$ cat src/rtl/water_supply_pkg.sv
// Shared types and helpers for the water supply valve sequencer.
// Holds the channel state enum, valve code builders and counter sizing.
package water_supply_pkg;

    localparam int VALVE_W_MAX = 64;

    typedef enum logic [1:0] {
        ST_IDLE,
        ST_FILL,
        ST_HOLD,
        ST_FAULT
    } state_t;

    function automatic int cnt_width(input int max_val);
        return (max_val < 1) ? 1 : $clog2(max_val + 1);
    endfunction

    function automatic logic [VALVE_W_MAX-1:0] valve_closed(input int width);
        logic [VALVE_W_MAX-1:0] v;
        v = '0;
        for (int i = 0; i < VALVE_W_MAX; i++) begin
            if (i < width) v[i] = 1'b1;
        end
        return v;
    endfunction

    function automatic logic [VALVE_W_MAX-1:0] valve_open(input int width);
        logic [VALVE_W_MAX-1:0] v;
        v = valve_closed(width);
        v[0] = 1'b0;
        return v;
    endfunction

endpackage

$ cat src/rtl/water_supply_valve_sequencer_if.sv
// Sensor/command bundle between level front end, sequencer and valve bank.
// The master side drives sensors and permissions; the slave drives valves.
interface water_supply_valve_sequencer_if #(
    parameter int CHANNELS = 4,
    parameter int VALVE_W  = 4
);

    logic [CHANNELS-1:0]         enable;
    logic [CHANNELS-1:0]         low_level;
    logic [CHANNELS-1:0]         high_level;
    logic [CHANNELS-1:0]         fault_clear;
    logic [CHANNELS*VALVE_W-1:0] valve;
    logic [CHANNELS-1:0]         filling;
    logic [CHANNELS-1:0]         fault;
    logic                        fault_any;

    modport master (
        output enable,
        output low_level,
        output high_level,
        output fault_clear,
        input  valve,
        input  filling,
        input  fault,
        input  fault_any
    );

    modport slave (
        input  enable,
        input  low_level,
        input  high_level,
        input  fault_clear,
        output valve,
        output filling,
        output fault,
        output fault_any
    );

endinterface

$ cat src/rtl/water_supply_channel.sv
// One tank: IDLE/FILL/HOLD/FAULT machine with conflict debounce,
// fill timeout and post-close hold-off counters.
module water_supply_channel
    import water_supply_pkg::*;
#(
    parameter int VALVE_W         = 4,
    parameter int DEBOUNCE_CYCLES = 4,
    parameter int HOLD_CYCLES     = 16,
    parameter int FILL_TIMEOUT    = 1024
) (
    input  logic               clk,
    input  logic               rst_n,
    input  logic               i_enable,
    input  logic               i_low,
    input  logic               i_high,
    input  logic               i_fault_clear,
    input  logic               i_grant,
    output logic               o_req,
    output logic [VALVE_W-1:0] o_valve,
    output logic               o_filling,
    output logic               o_fault
);

    localparam int DEB_W  = cnt_width(DEBOUNCE_CYCLES);
    localparam int HOLD_W = cnt_width(HOLD_CYCLES);
    localparam int FILL_W = cnt_width(FILL_TIMEOUT);

    localparam logic [DEB_W-1:0]  DEB_MAX   = DEB_W'(DEBOUNCE_CYCLES);
    localparam logic [HOLD_W-1:0] HOLD_LAST = HOLD_W'(HOLD_CYCLES - 1);
    localparam logic [FILL_W-1:0] FILL_LAST =
        FILL_W'((FILL_TIMEOUT == 0) ? 0 : FILL_TIMEOUT - 1);

    localparam logic [VALVE_W_MAX-1:0] OPEN_FULL   = valve_open(VALVE_W);
    localparam logic [VALVE_W_MAX-1:0] CLOSED_FULL = valve_closed(VALVE_W);
    localparam logic [VALVE_W-1:0]     VALVE_OPEN  = OPEN_FULL[VALVE_W-1:0];
    localparam logic [VALVE_W-1:0]     VALVE_SHUT  = CLOSED_FULL[VALVE_W-1:0];

    state_t             r_state;
    logic [DEB_W-1:0]   r_deb;
    logic [HOLD_W-1:0]  r_hold;
    logic [FILL_W-1:0]  r_fill;

    logic               w_conflict;
    logic [DEB_W-1:0]   w_deb_next;
    logic               w_stable;
    logic               w_timeout;

    assign w_conflict = i_high & ~i_low;

    always_comb begin
        w_deb_next = '0;
        if (w_conflict) begin
            w_deb_next = (r_deb == DEB_MAX) ? DEB_MAX : r_deb + 1'b1;
        end
    end

    // Stable on the cycle the run of conflicts reaches the threshold
    assign w_stable  = (w_deb_next == DEB_MAX);
    assign w_timeout = (FILL_TIMEOUT != 0) && (r_fill == FILL_LAST);

    assign o_req = (r_state == ST_IDLE) & i_enable & ~i_low & ~w_conflict;

    always_ff @(posedge clk or negedge rst_n) begin
        if (!rst_n) begin
            r_state <= ST_IDLE;
            r_deb   <= '0;
            r_hold  <= '0;
            r_fill  <= '0;
        end else begin
            r_deb <= w_deb_next;
            if (w_stable) begin
                r_state <= ST_FAULT;
                r_hold  <= '0;
                r_fill  <= '0;
            end else begin
                unique case (r_state)
                    ST_IDLE: begin
                        if (o_req && i_grant) begin
                            r_state <= ST_FILL;
                            r_fill  <= '0;
                        end
                    end
                    ST_FILL: begin
                        if (i_high || !i_enable) begin
                            r_state <= ST_HOLD;
                            r_hold  <= '0;
                        end else if (w_timeout) begin
                            r_state <= ST_FAULT;
                            r_fill  <= '0;
                        end else if (FILL_TIMEOUT != 0) begin
                            r_fill <= r_fill + 1'b1;
                        end
                    end
                    ST_HOLD: begin
                        if (r_hold == HOLD_LAST) begin
                            r_state <= ST_IDLE;
                            r_hold  <= '0;
                        end else begin
                            r_hold <= r_hold + 1'b1;
                        end
                    end
                    ST_FAULT: begin
                        // A clear seen during conflict is simply lost
                        if (i_fault_clear && !w_conflict) begin
                            r_state <= ST_HOLD;
                            r_hold  <= '0;
                        end
                    end
                    default: r_state <= ST_IDLE;
                endcase
            end
        end
    end

    assign o_valve   = (r_state == ST_FILL) ? VALVE_OPEN : VALVE_SHUT;
    assign o_filling = (r_state == ST_FILL);
    assign o_fault   = (r_state == ST_FAULT);

endmodule

$ cat src/rtl/water_supply_valve_sequencer.sv
// Multi-tank fill sequencer: one channel FSM per tank plus fault summary.
// WATER_SUPPLY_SINGLE_OPEN_EN adds a round-robin single-valve-open arbiter.
module water_supply_valve_sequencer
    import water_supply_pkg::*;
#(
    parameter int CHANNELS        = 4,
    parameter int VALVE_W         = 4,
    parameter int DEBOUNCE_CYCLES = 4,
    parameter int HOLD_CYCLES     = 16,
    parameter int FILL_TIMEOUT    = 1024
) (
    input logic clk,
    input logic rst_n,
    water_supply_valve_sequencer_if.slave bus
);

    logic [CHANNELS-1:0] w_req;
    logic [CHANNELS-1:0] w_grant;
    logic [CHANNELS-1:0] w_filling;
    logic [CHANNELS-1:0] w_fault;

    for (genvar g = 0; g < CHANNELS; g++) begin : g_ch
        water_supply_channel #(
            .VALVE_W        (VALVE_W),
            .DEBOUNCE_CYCLES(DEBOUNCE_CYCLES),
            .HOLD_CYCLES    (HOLD_CYCLES),
            .FILL_TIMEOUT   (FILL_TIMEOUT)
        ) u_ch (
            .clk          (clk),
            .rst_n        (rst_n),
            .i_enable     (bus.enable[g]),
            .i_low        (bus.low_level[g]),
            .i_high       (bus.high_level[g]),
            .i_fault_clear(bus.fault_clear[g]),
            .i_grant      (w_grant[g]),
            .o_req        (w_req[g]),
            .o_valve      (bus.valve[g*VALVE_W +: VALVE_W]),
            .o_filling    (w_filling[g]),
            .o_fault      (w_fault[g])
        );
    end

`ifdef WATER_SUPPLY_SINGLE_OPEN_EN
    localparam int PTR_W = (CHANNELS > 1) ? $clog2(CHANNELS) : 1;

    logic [PTR_W-1:0] r_ptr;
    logic [PTR_W-1:0] w_ptr_next;
    logic             w_gnt_any;
    int               w_idx;

    // Search begins at r_ptr; only grant while every valve is shut
    always_comb begin
        w_grant    = '0;
        w_ptr_next = r_ptr;
        w_gnt_any  = 1'b0;
        w_idx      = 0;
        if (~|w_filling) begin
            for (int k = 0; k < CHANNELS; k++) begin
                w_idx = (int'(r_ptr) + k) % CHANNELS;
                if (!w_gnt_any && w_req[w_idx]) begin
                    w_grant[w_idx] = 1'b1;
                    w_gnt_any      = 1'b1;
                    w_ptr_next     = PTR_W'((w_idx + 1) % CHANNELS);
                end
            end
        end
    end

    always_ff @(posedge clk or negedge rst_n) begin
        if (!rst_n) begin
            r_ptr <= '0;
        end else if (w_gnt_any) begin
            r_ptr <= w_ptr_next;
        end
    end
`else
    logic w_unused_req;

    assign w_unused_req = ^w_req;
    assign w_grant      = '1;
`endif

    assign bus.filling   = w_filling;
    assign bus.fault     = w_fault;
    assign bus.fault_any = |w_fault;

endmodule

$ cat src/flat_wrapper.sv
// flat-port wrapper written by rule: the top's interface ports become plain ports
module water_supply_valve_sequencer_flat import water_supply_pkg::*;
#(
    parameter int CHANNELS        = 4,
    parameter int VALVE_W         = 4,
    parameter int DEBOUNCE_CYCLES = 4,
    parameter int HOLD_CYCLES     = 16,
    parameter int FILL_TIMEOUT    = 1024
)
  (clk, rst_n, bus_enable, bus_low_level, bus_high_level, bus_fault_clear, bus_valve, bus_filling, bus_fault, bus_fault_any);
  water_supply_valve_sequencer_if #(.CHANNELS(CHANNELS), .VALVE_W(VALVE_W)) bus_i ();
  input logic clk;
  input logic rst_n;
  input wire logic [$bits(bus_i.enable)-1:0] bus_enable;
  input wire logic [$bits(bus_i.low_level)-1:0] bus_low_level;
  input wire logic [$bits(bus_i.high_level)-1:0] bus_high_level;
  input wire logic [$bits(bus_i.fault_clear)-1:0] bus_fault_clear;
  output wire logic [$bits(bus_i.valve)-1:0] bus_valve;
  output wire logic [$bits(bus_i.filling)-1:0] bus_filling;
  output wire logic [$bits(bus_i.fault)-1:0] bus_fault;
  output wire logic [$bits(bus_i.fault_any)-1:0] bus_fault_any;
  assign bus_i.enable = bus_enable;
  assign bus_i.low_level = bus_low_level;
  assign bus_i.high_level = bus_high_level;
  assign bus_i.fault_clear = bus_fault_clear;
  assign bus_valve = bus_i.valve;
  assign bus_filling = bus_i.filling;
  assign bus_fault = bus_i.fault;
  assign bus_fault_any = bus_i.fault_any;
  water_supply_valve_sequencer #(.CHANNELS(CHANNELS), .VALVE_W(VALVE_W), .DEBOUNCE_CYCLES(DEBOUNCE_CYCLES), .HOLD_CYCLES(HOLD_CYCLES), .FILL_TIMEOUT(FILL_TIMEOUT)) u_core (.clk(clk), .rst_n(rst_n), .bus(bus_i));
endmodule
$ cat config.mk
export PLATFORM = ihp-sg13g2
export DESIGN_NAME = water_supply_valve_sequencer_flat
export DESIGN_NICKNAME = d
export VERILOG_FILES = /design/src/rtl/water_supply_pkg.sv /design/src/rtl/water_supply_valve_sequencer_if.sv /design/src/rtl/water_supply_channel.sv /design/src/rtl/water_supply_valve_sequencer.sv /design/src/flat_wrapper.sv
export SDC_FILE = /design/constraint.sdc
export NUM_CORES = 1
export LEC_CHECK = 0
export BUFFER_PORTS_ARGS = -buffer_cell sg13g2_buf_2
export CAP_MARGIN = 20
export CORE_AREA = 25 25 113 181
export CTS_CLUSTER_DIAMETER = 150
export DETAILED_ROUTE_END_ITERATION = 8
export DIE_AREA = 0 0 138 206
export HOLD_SLACK_MARGIN = 0.15
export PLACE_DENSITY = 0.86
export RECOVER_POWER = 50
export SETUP_SLACK_MARGIN = 0.1
export SYNTH_ARGS = -nofsm -noshare
export SYNTH_HDL_FRONTEND = slang
export SYNTH_HIERARCHICAL = 1
export SYNTH_SLANG_ARGS = --single-unit
$ cat constraint.sdc
create_clock -name clk -period 3.13 [get_ports clk]
set_input_delay 0.4695 -clock clk [delete_from_list [all_inputs] [get_ports clk]]
set_output_delay 0.4695 -clock clk [all_outputs]
set_load 0.01 [all_outputs]
$ cat ihp-sg13g2_excerpts/config.mk
# Excerpt of ihp-sg13g2/config.mk
# The design's config.mk overrides what is set with ?=.
export DONT_USE_CELLS += \
sg13g2_lgcp_1 \
sg13g2_sighold \
sg13g2_slgcp_1 \
sg13g2_dfrbp_2
export IO_PLACER_V ?= Metal2
export IO_PLACER_H ?= Metal3
export MIN_ROUTING_LAYER    ?= Metal2
export MAX_ROUTING_LAYER    ?= Metal5
$ cat ihp-sg13g2_excerpts/tech.lef
# Excerpt of ihp-sg13g2/lef/sg13g2_tech.lef
LAYER Metal1
  TYPE ROUTING ;
  DIRECTION HORIZONTAL ;
  PITCH 0.42 ;
  WIDTH 0.16 ;
END Metal1
LAYER Metal2
  TYPE ROUTING ;
  DIRECTION VERTICAL ;
  PITCH 0.48 ;
  WIDTH 0.20 ;
END Metal2
LAYER Metal3
  TYPE ROUTING ;
  DIRECTION HORIZONTAL ;
  PITCH 0.42 ;
  WIDTH 0.20 ;
END Metal3
LAYER Metal4
  TYPE ROUTING ;
  DIRECTION VERTICAL ;
  PITCH 0.48 ;
  WIDTH 0.20 ;
END Metal4
LAYER Metal5
  TYPE ROUTING ;
  DIRECTION HORIZONTAL ;
  PITCH 0.42 ;
  WIDTH 0.20 ;
END Metal5
# Excerpt of ihp-sg13g2/lef/sg13g2_stdcell.lef
SITE CoreSite
  CLASS CORE ;
  SIZE 0.48 BY 3.78 ;
END CoreSite
$ cat ihp-sg13g2_excerpts/setRC.tcl
# Excerpt of ihp-sg13g2/setRC.tcl
# kohm/um and pF/um, for estimates until the routed wires are extracted.
set_layer_rc -layer Metal2 -resistance 2.53519E-03 -capacitance 1.69121E-04
set_layer_rc -layer Metal3 -resistance 1.54329E-03 -capacitance 1.82832E-04
set_layer_rc -layer Metal4 -resistance 6.31424E-04 -capacitance 1.66454E-04
set_layer_rc -layer Metal5 -resistance 6.84051E-04 -capacitance 8.57431E-05
set_wire_rc -signal -resistance 2.07259E-03 -capacitance 1.73072E-04
set_wire_rc -clock -resistance 2.48603E-03 -capacitance 1.44812E-04
$ cat ihp-sg13g2_excerpts/cells.lib
/* Excerpt of the cell library that the flow read, with its values unchanged. Cells: for some kinds
   of gate, the type with the most instances after synthesis of run 1. It also covers part of the
   worst setup path after synthesis of run 1. Delay tables are given for some arcs of that path, cut
   to the rows and columns near its slews and loads. Where several tables fit an arc's edges, the
   slowest sets its delay; tables that set no delay on this path are left out. Everything else is
   left out. */
/* ihp-sg13g2/lib/sg13g2_stdcell_typ_1p20V_25C.lib */
library (sg13g2_stdcell_typ_1p20V_25C) {
  delay_model : table_lookup;
  capacitive_load_unit (1,pf);
  leakage_power_unit : "1pW";
  time_unit : "1ns";
  voltage_unit : "1V";
  nom_temperature : 25;
  nom_voltage : 1.2;
  operating_conditions (sg13g2_stdcell_typ_1p20V_25C) {
    process : 1;
    temperature : 25;
    voltage : 1.2;
  }
  lu_table_template (TIMING_DELAY_7x7ds1) {
    variable_1 : input_net_transition;
    variable_2 : total_output_net_capacitance;
  }
  cell (sg13g2_a22oi_1) {
    area : 10.8486;
    pin (Y) {
      direction : "output";
      function : "!((A1*A2)+(B1*B2))";
      timing () {
        related_pin : "B2";
        timing_sense : negative_unate;
        timing_type : combinational;
        when : "(A1 * !A2)";
        cell_fall (TIMING_DELAY_7x7ds1) {
          index_1 ("0.0966, 0.174");
          index_2 ("0.001, 0.0234");
          values ( \
            "0.0598503, 0.170419", \
            "0.0741788, 0.206527" \
          );
        }
      }
    }
    pin (A1) {
      direction : "input";
      capacitance : 0.00310361;
    }
    pin (A2) {
      direction : "input";
      capacitance : 0.00309569;
    }
    pin (B1) {
      direction : "input";
      capacitance : 0.00303787;
    }
    pin (B2) {
      direction : "input";
      capacitance : 0.00301539;
    }
  }
  cell (sg13g2_dfrbpq_1) {
    area : 48.9888;
    cell_leakage_power : 510.516;
    pin (Q) {
      direction : "output";
      function : "IQ";
    }
    pin (CLK) {
      direction : "input";
      capacitance : 0.00276968;
    }
    pin (D) {
      direction : "input";
      capacitance : 0.00141962;
    }
    pin (RESET_B) {
      direction : "input";
      capacitance : 0.00508666;
    }
    ff (IQ,IQN) {
      clear : "RESET_B'";
      clocked_on : "CLK";
      next_state : "D";
    }
  }
  cell (sg13g2_nand2_1) {
    area : 7.2576;
    cell_leakage_power : 81.2456;
    pin (Y) {
      direction : "output";
      function : "!(A*B)";
    }
    pin (A) {
      direction : "input";
      capacitance : 0.00288593;
    }
    pin (B) {
      direction : "input";
      capacitance : 0.00297812;
    }
  }
  cell (sg13g2_nand2b_1) {
    area : 9.072;
    pin (Y) {
      direction : "output";
      function : "!(!A_N*B)";
      timing () {
        related_pin : "A_N";
        timing_sense : positive_unate;
        timing_type : combinational;
        cell_fall (TIMING_DELAY_7x7ds1) {
          index_1 ("0.0186, 0.0966");
          index_2 ("0.001, 0.0234");
          values ( \
            "0.0626503, 0.158686", \
            "0.0948581, 0.191487" \
          );
        }
      }
    }
    pin (A_N) {
      direction : "input";
      capacitance : 0.00224218;
    }
    pin (B) {
      direction : "input";
      capacitance : 0.00302537;
    }
  }
  cell (sg13g2_nor2_1) {
    area : 7.2576;
    pin (Y) {
      direction : "output";
      function : "!(A+B)";
      timing () {
        related_pin : "B";
        timing_sense : negative_unate;
        timing_type : combinational;
        cell_rise (TIMING_DELAY_7x7ds1) {
          index_1 ("0.0186, 0.0966, 0.174");
          index_2 ("0.001, 0.0234, 0.039");
          values ( \
            "0.0354437, 0.167884, 0.257977", \
            "0.0583183, 0.203188, 0.293381", \
            "0.0706742, 0.236449, 0.327929" \
          );
        }
      }
    }
    pin (A) {
      direction : "input";
      capacitance : 0.00304068;
    }
    pin (B) {
      direction : "input";
      capacitance : 0.00291906;
    }
  }
  cell (sg13g2_o21ai_1) {
    area : 9.072;
    cell_leakage_power : 126.64;
    pin (Y) {
      direction : "output";
      function : "!((A1+A2)*B1)";
      timing () {
        related_pin : "A1";
        timing_sense : negative_unate;
        timing_type : combinational;
        cell_rise (TIMING_DELAY_7x7ds1) {
          index_1 ("0.0966, 0.174, 0.3294");
          index_2 ("0.001, 0.0234, 0.039");
          values ( \
            "0.0953483, 0.256032, 0.363672", \
            "0.113884, 0.283765, 0.391799", \
            "0.14018, 0.334521, 0.447091" \
          );
        }
      }
      timing () {
        related_pin : "B1";
        timing_sense : negative_unate;
        timing_type : combinational;
        when : "(!A1 * A2)";
        cell_fall (TIMING_DELAY_7x7ds1) {
          index_1 ("0.0186, 0.0966");
          index_2 ("0.001, 0.0234");
          values ( \
            "0.0305325, 0.125421", \
            "0.0513187, 0.164905" \
          );
        }
      }
    }
    pin (A1) {
      direction : "input";
      capacitance : 0.00337155;
    }
    pin (A2) {
      direction : "input";
      capacitance : 0.0033406;
    }
    pin (B1) {
      direction : "input";
      capacitance : 0.00320963;
    }
  }
}
The excerpt's cells in the synthesized netlist of run 1
{"cell_type": "dfrbpq_1", "count": 84, "area_um2": 4115.1}
{"cell_type": "nand2_1", "count": 51, "area_um2": 370.1}
{"cell_type": "o21ai_1", "count": 46, "area_um2": 417.3}
{"cell_type": "a22oi_1", "count": 33, "area_um2": 358.0}
{"cell_type": "nor2_1", "count": 26, "area_um2": 188.7}
{"cell_type": "nand2b_1", "count": 18, "area_um2": 163.3}
{"cell_type": "other types (28)", "count": 282, "area_um2": 2805.1}
{"cell_type": "all cells", "count": 540, "area_um2": 8417.6}

Worst setup path after synthesis of run 1, arc by arc
Ideal clock, no wire load.
{"block": "synth_launch", "path_type": "input -> register", "port_arrival_ns": 0.4695}
{"cell_type": "nand2b_1", "arc": "A_N -> Y", "edge_in_out": "fall -> fall", "input_slew_ns": 0.0000, "fanout": 5, "output_load_pF": 0.0142, "cell_delay_ns": 0.1116}
{"cell_type": "nor2_1", "arc": "B -> Y", "edge_in_out": "fall -> rise", "input_slew_ns": 0.0939, "fanout": 6, "output_load_pF": 0.0178, "cell_delay_ns": 0.1662}
{"cell_type": "a22oi_1", "arc": "B2 -> Y", "edge_in_out": "rise -> fall", "input_slew_ns": 0.1683, "fanout": 6, "output_load_pF": 0.0179, "cell_delay_ns": 0.1716}
{"cell_type": "o21ai_1", "arc": "A1 -> Y", "edge_in_out": "fall -> rise", "input_slew_ns": 0.1558, "fanout": 1, "output_load_pF": 0.0033, "cell_delay_ns": 0.1268}
{"cell_type": "o21ai_1", "arc": "B1 -> Y", "edge_in_out": "rise -> fall", "input_slew_ns": 0.0821, "fanout": 1, "output_load_pF": 0.0014, "cell_delay_ns": 0.0496}
{"block": "synth_path_end", "arrival_time_ns": 1.0951, "t_required_ns": 3.0068, "slack_ns": 1.9117}

==> flow_summary.yaml, run 1 <==
status:
  status: "finished with violations"
  violated_checks: "fanout limit"
drt:
  routed_via_density: 6.92
  antenna_left: 0
  dr_total_vias: 4198
  highest-signal-layer: "Metal5"
  drt_drc_violations_left: 0
  detailedRoute.firstIterationViolations: 426
  wl_metal4_um: 981
  metal2Wirelength_mm: 8.53
  wl_per_cell_um: 25.5
  routed-wl-metal3_mm: 5.94
  wl_mm: 15.5
  drt_pass_1_iters: 5
worst_setup_path:
  reg2reg_to: "u_core/g_ch[2].u_ch/r_state[1]"
  timing.rr.start: "u_core/g_ch[2].u_ch/r_fill[0]"
  timing.critical_path.cells: "nand2_1 -> inv_1 -> or4_1 -> buf_2"
  critical_path_required_ps: 2660
  cpPeakStageDelay_ps: 220
  worst_path_dominant_cell_family: "simple AND/OR/NAND/NOR gates"
  timing.critical_path.fanout_max: 6
  crit_path_end_kind: "primary output"
  worstRegToRegCells: 5
  cp_slowest_cell: "sg13g2_dfrbpq_1"
  critical_path_arrival_ps: 990
  reg2reg_slack_ps: 1860
  worstSetupPathType: "flop to primary output"
  setup.worst_path.start_class: "flop"
  cp.buffers_inverters: 2
cts:
  htreeDepth: 4
  post-cts-setup-buffer-count: 0
  tritoncts: "built"
  cts.hold.buffers_added: 0
  cts_root_buf: "sg13g2_buf_8"
  clk_latency_ps: 300
  post_cts_resize_count: 0
  cts_buffers: 17
  cts.reportedPaths.clkPinSlew_ps: 30
  clock_sink_count: 84
  cts-root-to-sink-buffers: 2
sta:
  final_period_minus_worst_setup_slack_ps: 1460
  finalCritPeriodShare_pct: 46.6
  relSlewSlack_pct: 87.4
  tightest_slew_ps: 317
  drv_fanout: 1
  slew_violations: 0
  setup-tns-final_ps: 0
  hold-worst-slack_ps: 273
  fin_ws_ps: 1670
  clock-skew-final_ps: 4.21
  fmax_ghz: 0.686
  grt_setup_unrepaired: "false"
  finalSetupViolations: 0
  report.final.hold_viol_count: 0
layout:
  drive_gt1_share_pct: 8.57
  number_of_nets_in_the_finished_design: 615
  layout_commonest_cell: "sg13g2_dfrbpq_1"
  antenna_diodes: 0
  area_delta_synth_final_pct: 13.7
  commonest_cells_after_routing_fill_and_taps_aside: "sg13g2_dfrbpq_1, sg13g2_nand2_1, sg13g2_o21ai_1, sg13g2_inv_1, sg13g2_nand3_1"
place:
  io_buffers: 30
  hpwlAfterDp_mm: 11.7
  detailedPlace.worstSlack_ps: 1640
  place_congestion: 0.528
floorplan:
  ioPinCount: 43
  floorplan.die_area_um2: 28400
  die_extent_in_x_um: 138
  core_area_um2: 13200
  fp.dieH_um: 206
  num_tap_cells: 0
  floorplan.initialDensity_pct: 63.4
  core.rowCount: 40
min_path:
  hold_path_end: "u_core/g_ch[3].u_ch/r_hold[4]"
  holdCritStartpoint: "u_core/g_ch[3].u_ch/r_hold[4]"
  whs_path_depth: 1
  holdCritPathClass: "flop to flop"
power:
  power.ir.vdd_worst_mv: 6.48
  p_total_mw: 3.55
  power_leakage_nw: 282
  power.density_cell_area_nw_per_um2: 372
synthesis:
  syn_avg_cell_area_um2: 15.6
  yosys_warnings: 8
  syn_inst: 536
  synth_area_um2: 8380
global_routing:
  global_route_usage_over_all_layers_pct: 7.59
  grt_pass1_vias: 3910
  grt_pass1_wl_mm: 24.9
  globalRoute.totalOverflow: 0
  grt_max_degree: 17
  grt_antenna_before_repair: 0
job:
  maxCapViolCount: 0
-- how the worst max path moves through the flow --
stage | depth (start not counted) | start | end | slack [ps]
global route | 4 | u_core/g_ch[0].u_ch/r_state[1] | bus_fault_any | 1570
floorplan | 5 | bus_high_level[0] | u_core/g_ch[0].u_ch/r_fill[8] | 1930
CTS | 4 | u_core/g_ch[0].u_ch/r_state[1] | bus_fault_any | 1640
finish | 4 | u_core/g_ch[0].u_ch/r_state[0] | bus_fault_any | 1670
detailed placement | 6 | bus_high_level[1] | u_core/g_ch[1].u_ch/r_fill[8] | 1640
global placement | 5 | bus_high_level[1] | u_core/g_ch[1].u_ch/r_fill[9] | 1680
-- registers in the layout, indices dropped and copies added, names as in the netlist --
name / cells
u_core/g_ch.u_ch/r_hold: 20
u_core/g_ch.u_ch/r_state: 8
u_core/g_ch.u_ch/r_fill: 44
u_core/g_ch.u_ch/r_deb: 12
-- layout make-up --
| type | instances | area [µm²] |
|---|---|---|
| Fill cell | 617 | 3690 |
| Tie cell | 16 | 116 |
| Sequential cell | 84 | 4120 |
| Clock inverter | 12 | 65.3 |
| Multi-Input combinational cell | 398 | 3920 |
| Clock buffer | 17 | 749 |
| Timing Repair Buffer | 44 | 357 |
| Inverter | 36 | 203 |
-- power breakdown --
part           switching, mW  total (mW)  internal [mW]
clock network          0.346        1.12          0.776
logic                  0.258       0.471          0.213
registers              0.177        1.95           1.78
-- stage by stage --
step | instance area, µm² | instances | utilization [%]
2_1_floorplan | 8460 | 547 | -
3_3_place_gp | 8730 | 578 | 66.1
3_5_place_dp | 8730 | 578 | 66.1
4_1_cts | 9550 | 607 | 72.3
5_1_grt | 9520 | 607 | 72.1
6_report | 9520 | 607 | 72.1
-- metal layers --
| layer | global-route usage [%] | vias up |
|---|---|---|
| Metal4 | 0.192 | 2 |
| Metal3 | 9.65 | 187 |
| Metal1 | - | 2087 |
| Metal2 | 22.1 | 1922 |
| Metal5 | 0 | - |
(Power assumes the default switching activity.)
==> run 2, diff against run 1 <==
- ABC_AREA: unset -> 1
- CORE_AREA: 25 25 113 181 -> 25 25 116 187
- DIE_AREA: 0 0 138 206 -> 0 0 141 212
- PLACE_DENSITY: 0.86 -> 0.8
- clock period: 3.13 -> 1.5 ns (I/O delays scaled with it)
==> run 2 against run 1 <==
The run still ends with fanout limit unresolved. Clock-buffer cell count stayed put. Clock power is 110% higher. Synthesized area is 1.1% lower. Combinational power grew to 4.1 times the previous value. Highest routed layer unchanged.
==> flow_summary.yaml, run 2 <==
status:
  status: "finished with violations"
  violated_checks: "fanout limit"
sta:
  tightest_slew_ps: 237
  finalCritPeriodShare_pct: 89.2
  grt_setup_unrepaired: "true"
  clock-skew-final_ps: 3.81
  fin_ws_ps: 163
  slew_violations: 0
  relSlewSlack_pct: 90.6
  report.final.hold_viol_count: 0
  setup-tns-final_ps: 0
  hold-worst-slack_ps: 165
  drv_fanout: 1
  final_period_minus_worst_setup_slack_ps: 1340
  fmax_ghz: 0.748
  finalSetupViolations: 0
layout:
  finish.cell_count_without_fillers: 665
  fillerInstances: 691
  area_delta_synth_final_pct: 16.7
  postLayoutCoreUtil_pct: 67.5
  layout.cell_area.non_filler_um2: 9670
  antenna_diodes: 0
  biggestRegsByFlops: "u_core/g_ch.u_ch/r_fill: 44 flops, u_core/g_ch.u_ch/r_hold: 20 flops, u_core/g_ch.u_ch/r_deb: 12 flops"
  largest_reg_flops: 44
  multi_input_comb_area_um2: 3390
  seqCellArea_um2: 4120
  number_of_nets_in_the_finished_design: 673
  regMostFlops: "u_core/g_ch.u_ch/r_fill"
  drive_gt1_share_pct: 19.4
  layout_commonest_cell: "sg13g2_inv_1"
  commonest_cells_after_routing_fill_and_taps_aside: "sg13g2_inv_1, sg13g2_dfrbpq_1, sg13g2_a21oi_1, sg13g2_nand2_1, sg13g2_nor2_1"
place:
  post_dp_cell_area_um2: 8650
  dp_cells: 619
  detailedPlace.worstSlack_ps: 220
  hpwlAfterDp_mm: 10.6
  place_congestion: 0.525
  io_buffers: 30
floorplan:
  floorplan.die_area_um2: 29900
  floorplan.initialDensity_pct: 57.8
  core_area_um2: 14300
  num_tap_cells: 0
  fp.dieH_um: 212
  die_extent_in_x_um: 141
  ioPinCount: 43
  core.rowCount: 42
worst_setup_path:
  timing.rr.start: "u_core/g_ch[1].u_ch/r_fill[0]"
  timing.critical_path.fanout_max: 5
  worst_path_dominant_cell_family: "simple AND/OR/NAND/NOR gates"
  worst_setup_path_endpoint: "u_core/g_ch[1].u_ch/r_hold[3]"
  reg2reg_to: "u_core/g_ch[1].u_ch/r_state[1]"
  worstRegToRegCells: 9
  critical_path_arrival_ps: 1490
  reg2reg_slack_ps: 220
  critical_path_required_ps: 1650
  cp_slowest_cell: "sg13g2_dlygate4sd3_1"
  worstSetupPathType: "input pin to flop"
  cp.buffers_inverters: 3
  crit_path_end_kind: "flop"
  worst_setup_path_startpoint: "bus_high_level[1]"
  timing.critical_path.depth: 11
  cpPeakStageDelay_ps: 350
  setup.worst_path.start_class: "input pin"
  timing.critical_path.cells: "dlygate4sd3_1 -> buf_2 -> nand2b_2 -> nor3_1 -> nand2b_2 -> nand2_2 -> nor2_2 -> inv_1 -> a21oi_1 -> o21ai_1 -> o21ai_1"
cts:
  clk_latency_ps: 290
  clock_sink_count: 84
  htreeDepth: 4
  tritoncts: "built"
  cts.reportedPaths.clkPinSlew_ps: 30
  cts_root_buf: "sg13g2_buf_8"
  cts-root-to-sink-buffers: 2
  cts_buffers: 17
global_routing:
  grt_pass1_wl_mm: 22.7
  grt_pass1_vias: 3789
  grt_max_degree: 17
  global_route_usage_over_all_layers_pct: 6.58
  globalRoute.totalOverflow: 0
  grt_antenna_before_repair: 0
drt:
  routed_via_density: 5.83
  antenna_left: 0
  drt_drc_violations_left: 0
  wl_mm: 13.7
  dr_total_vias: 3878
  detailedRoute.firstIterationViolations: 261
  drt_pass_1_iters: 5
  wl_per_cell_um: 20.6
power:
  p_total_mw: 8.06
  power_leakage_nw: 350
  power.density_cell_area_nw_per_um2: 834
  power.ir.vdd_worst_mv: 9.31
min_path:
  holdCritPathClass: "input pin to flop"
synthesis:
  synth_area_um2: 8280
  yosys_warnings: 8
  syn_avg_cell_area_um2: 14.4
  syn_inst: 576
job:
  maxCapViolCount: 0
-- run 2: changes by cell type in the layout (fill, tap and decap cells not counted), moves of 20 or more --
cell            delta
sg13g2_a21oi_1    +20
sg13g2_inv_1      +76
sg13g2_nand2_2    +29
sg13g2_nor2b_1    -29
sg13g2_nor2_1     +29
sg13g2_a22oi_1    -33
-- run 2: timing repair --
| action | CTS | global route |
|---|---|---|
| setup endpoints to repair | 0 | 17 |
| endpoints found under the hold margin | 12 | 1 |
| hold buffers | 7 | 1 |
| gates resized for setup | 0 | 7 |
| setup buffers | 0 | 9 |
-- run 2: where the power goes --
group / internal, mW / switching [mW]
clock: 1.62 / 0.703
sequential: 3.57 / 0.214
combinational: 0.698 / 1.25
-- run 2: worst min-delay path by stage --
stage	from	endpoint	slack (ps)	cells past startpoint
after floorplan	u_core/g_ch[0].u_ch/r_deb[0]	u_core/g_ch[0].u_ch/r_deb[0]	250	1
after global placement	u_core/g_ch[3].u_ch/r_hold[4]	u_core/g_ch[3].u_ch/r_hold[4]	260	2
after detailed placement	u_core/g_ch[2].u_ch/r_hold[4]	u_core/g_ch[2].u_ch/r_hold[4]	270	2
after CTS	bus_low_level[3]	u_core/g_ch[3].u_ch/r_deb[0]	160	4
after global routing	bus_low_level[3]	u_core/g_ch[3].u_ch/r_deb[0]	150	4
final	bus_low_level[3]	u_core/g_ch[3].u_ch/r_deb[0]	160	4
-- run 2: cell type report --
type | count | area share (%)
inverter | 117 | 6.80
clock inverter | 12 | 0.676
multi-input combinational | 358 | 35.1
tie | 16 | 1.20
timing repair buffer | 61 | 5.93
clock buffer | 17 | 7.75
sequential | 84 | 42.6
-- run 2: worst reg2reg max path, stage delays in order, from the launching register on --
cell             delay [ps]
sg13g2_dfrbpq_1         220
sg13g2_nand2_2           80
sg13g2_nor3_2           140
sg13g2_nand4_1          230
sg13g2_nor3_2           150
sg13g2_nand3_1          120
sg13g2_nand2_2           70
sg13g2_nand2_2           60
sg13g2_nand2_1           40
sg13g2_nand2_1           50
-- run 2: metal layers --
metal | up-vias | wire [µm] | global-route usage (%)
Metal5 | - | 6 | 0
Metal4 | 2 | 539 | 0.0926
Metal3 | 104 | 4990 | 8.67
Metal2 | 1717 | 8150 | 18.7
Metal1 | 2055 | - | -
==> run 3, diff against run 2 <==
- RECOVER_POWER: 50 -> 25
==> run 3 against run 2 <==
The run still ends with fanout limit unresolved. First-iteration DRC count down 8.0%. Clock-buffer cell count unchanged. Core utilization up 0.15 points. Combinational power about the same. Sequential share of layout area down 0.096 points. Sequential cell count unchanged. Final cell count unchanged. Routed wire length down 0.25%. Clock power about the same. Sequential power about the same. Clock skew up 3.2 ps.
==> flow_summary.yaml, run 3 (same netlist as run 2, synthesis figures left out) <==
worst_setup_path:
  worst_setup_path_endpoint: "u_core/g_ch[3].u_ch/r_fill[2]"
  critical-path-top-cell-by-count: "sg13g2_nand2_2"
  cp.buffers_inverters: 2
  critical_path_arrival_ps: 1520
  timing.critical_path.fanout_max: 7
  timing.rr.start: "u_core/g_ch[2].u_ch/r_fill[0]"
  timing.critical_path.depth: 9
  worst_setup_path_startpoint: "bus_high_level[3]"
  reg2reg_to: "u_core/g_ch[2].u_ch/r_state[0]"
  setup.worst_path.start_class: "input pin"
  worstSetupPathType: "input pin to flop"
  worst_path_dominant_cell_family: "simple AND/OR/NAND/NOR gates"
  worstRegToRegCells: 10
  cpPeakStageDelay_ps: 350
  crit_path_end_kind: "flop"
  critical_path_required_ps: 1680
  reg2reg_slack_ps: 240
  cp_slowest_cell: "sg13g2_dlygate4sd3_1"
  timing.critical_path.cells: "dlygate4sd3_1 -> buf_2 -> nand2_2 -> nor3_2 -> nand2b_2 -> nand2_2 -> nor2b_2 -> nand3_1 -> and3_1"
floorplan:
  floorplan.initialDensity_pct: 57.8
  num_tap_cells: 0
  fp.dieH_um: 212
  floorplan.die_area_um2: 29900
  die_extent_in_x_um: 141
  core.rowCount: 42
  core_area_um2: 14300
  ioPinCount: 43
drt:
  wl_mm: 13.7
  drt_pass_1_iters: 4
  drt_drc_violations_left: 0
  routed_via_density: 5.80
  dr_total_vias: 3855
  wl_per_cell_um: 20.5
  detailedRoute.firstIterationViolations: 240
  antenna_left: 0
sta:
  report.final.hold_viol_count: 0
  fin_ws_ps: 157
  drv_fanout: 1
  clock-skew-final_ps: 7.05
  finalSetupViolations: 0
  final_period_minus_worst_setup_slack_ps: 1340
  grt_setup_unrepaired: "true"
  fmax_ghz: 0.745
  setup-tns-final_ps: 0
  slew_violations: 0
  tightest_slew_ps: 242
  relSlewSlack_pct: 90.4
  finalCritPeriodShare_pct: 89.5
cts:
  htreeDepth: 4
  cts-root-to-sink-buffers: 2
  cts_root_buf: "sg13g2_buf_8"
  cts_buffers: 17
  clock_sink_count: 84
  cts.reportedPaths.clkPinSlew_ps: 30
  clk_latency_ps: 290
  tritoncts: "built"
layout:
  drive_gt1_share_pct: 19.8
  antenna_diodes: 0
  area_delta_synth_final_pct: 17.0
  commonest_cells_after_routing_fill_and_taps_aside: "sg13g2_inv_1, sg13g2_dfrbpq_1, sg13g2_a21oi_1, sg13g2_nand2_1, sg13g2_nor2_1"
  largest_reg_flops: 44
  layout_commonest_cell: "sg13g2_inv_1"
  number_of_nets_in_the_finished_design: 673
  regMostFlops: "u_core/g_ch.u_ch/r_fill"
  biggestRegsByFlops: "u_core/g_ch.u_ch/r_fill: 44 flops, u_core/g_ch.u_ch/r_hold: 20 flops, u_core/g_ch.u_ch/r_deb: 12 flops"
place:
  hpwlAfterDp_mm: 10.6
  io_buffers: 30
  place_congestion: 0.525
  detailedPlace.worstSlack_ps: 220
power:
  p_total_mw: 8.06
  power.density_cell_area_nw_per_um2: 832
  clockPowerShare_pct: 28.7
  power.ir.vdd_worst_mv: 9.31
  power_switching_mw: 2.17
  power_leakage_nw: 349
  comb_power_share_pct: 24.3
  power.share.sequential_pct: 47.0
  sw_frac_of_total_pct: 26.9
  internal_power_mw: 5.89
global_routing:
  grt_max_degree: 17
  metal3_usage_pct: 8.67
  grt_pass1_vias: 3789
  globalRoute.busiestLayer: "Metal2"
  grt_pass1_wl_mm: 22.7
  grt.metal2_usage_pct: 18.7
  globalRoute.totalOverflow: 0
  global_route_usage_over_all_layers_pct: 6.58
  grt_antenna_before_repair: 0
  grt.metal4_usage_pct: 0.0926
status:
  violated_checks: "fanout limit"
  status: "finished with violations"
job:
  maxCapViolCount: 0
min_path:
  holdCritPathClass: "input pin to flop"
## run 3: layer usage
layer,up-vias,routed length (µm)
Metal5,-,33
Metal1,2053,-
Metal4,6,593
Metal2,1705,8040
Metal3,91,4990
## run 3: worst min-delay path by stage
stage / to / slack [ps] / startpoint / cells past startpoint
final: u_core/g_ch[3].u_ch/r_deb[0] / 160 / bus_low_level[3] / 4
after CTS: u_core/g_ch[3].u_ch/r_deb[0] / 160 / bus_low_level[3] / 4
after floorplan: u_core/g_ch[0].u_ch/r_deb[0] / 250 / u_core/g_ch[0].u_ch/r_deb[0] / 1
after global routing: u_core/g_ch[3].u_ch/r_deb[0] / 150 / bus_low_level[3] / 4
after detailed placement: u_core/g_ch[2].u_ch/r_hold[4] / 270 / u_core/g_ch[2].u_ch/r_hold[4] / 2
after global placement: u_core/g_ch[3].u_ch/r_hold[4] / 260 / u_core/g_ch[3].u_ch/r_hold[4] / 2
## run 3: through the flow
step | cell area [µm²] | cells | hold slack, ps | util [%]
6_report | 9690 | 665 | 161 | 67.6
3_3_place_gp | 8650 | 619 | 257 | 60.4
2_1_floorplan | 8360 | 587 | 249 | -
4_1_cts | 9580 | 655 | 156 | 66.9
5_1_grt | 9690 | 665 | 155 | 67.6
3_5_place_dp | 8650 | 619 | 265 | 60.4
## run 3: worst reg2reg max path, stage delays in order, from the launching register on
cell             delay (ps)
sg13g2_dfrbpq_1         220
sg13g2_nand2_2           80
sg13g2_nor3_2           130
sg13g2_nand4_1          160
sg13g2_buf_4            120
sg13g2_nor3_2           110
sg13g2_nand3_1          130
sg13g2_nand2_2           70
sg13g2_nand2_2           50
sg13g2_nand2_1           40
sg13g2_nand2_1           50
## run 3: final cells by class
| cell class | count | area (µm²) |
|---|---|---|
| fill | 690 | 4640 |
| sequential | 84 | 4120 |
| multi-input combinational | 358 | 3410 |
| clock buffer | 17 | 749 |
| inverter | 117 | 657 |
| timing repair buffer | 61 | 573 |
| tie | 16 | 116 |
| clock inverter | 12 | 65.3 |
## run 3: power by group through the flow
stage	Combinational [mW]	Clock, mW	Sequential (mW)
6_report	1.96	2.32	3.79
5_1_grt	2.21	2.44	3.83
4_1_cts	1.91	2.35	3.78
3_5_place_dp	1.88	0	3.81
3_3_place_gp	1.81	0	3.80
2_1_floorplan	1.39	0	3.76
## run 3: repair_timing
item,4_1_cts,5_1_grt
gates resized for setup,0,7
setup buffers,0,9
endpoints found under the setup margin,0,17
hold buffers,7,1
hold endpoints to repair,12,1
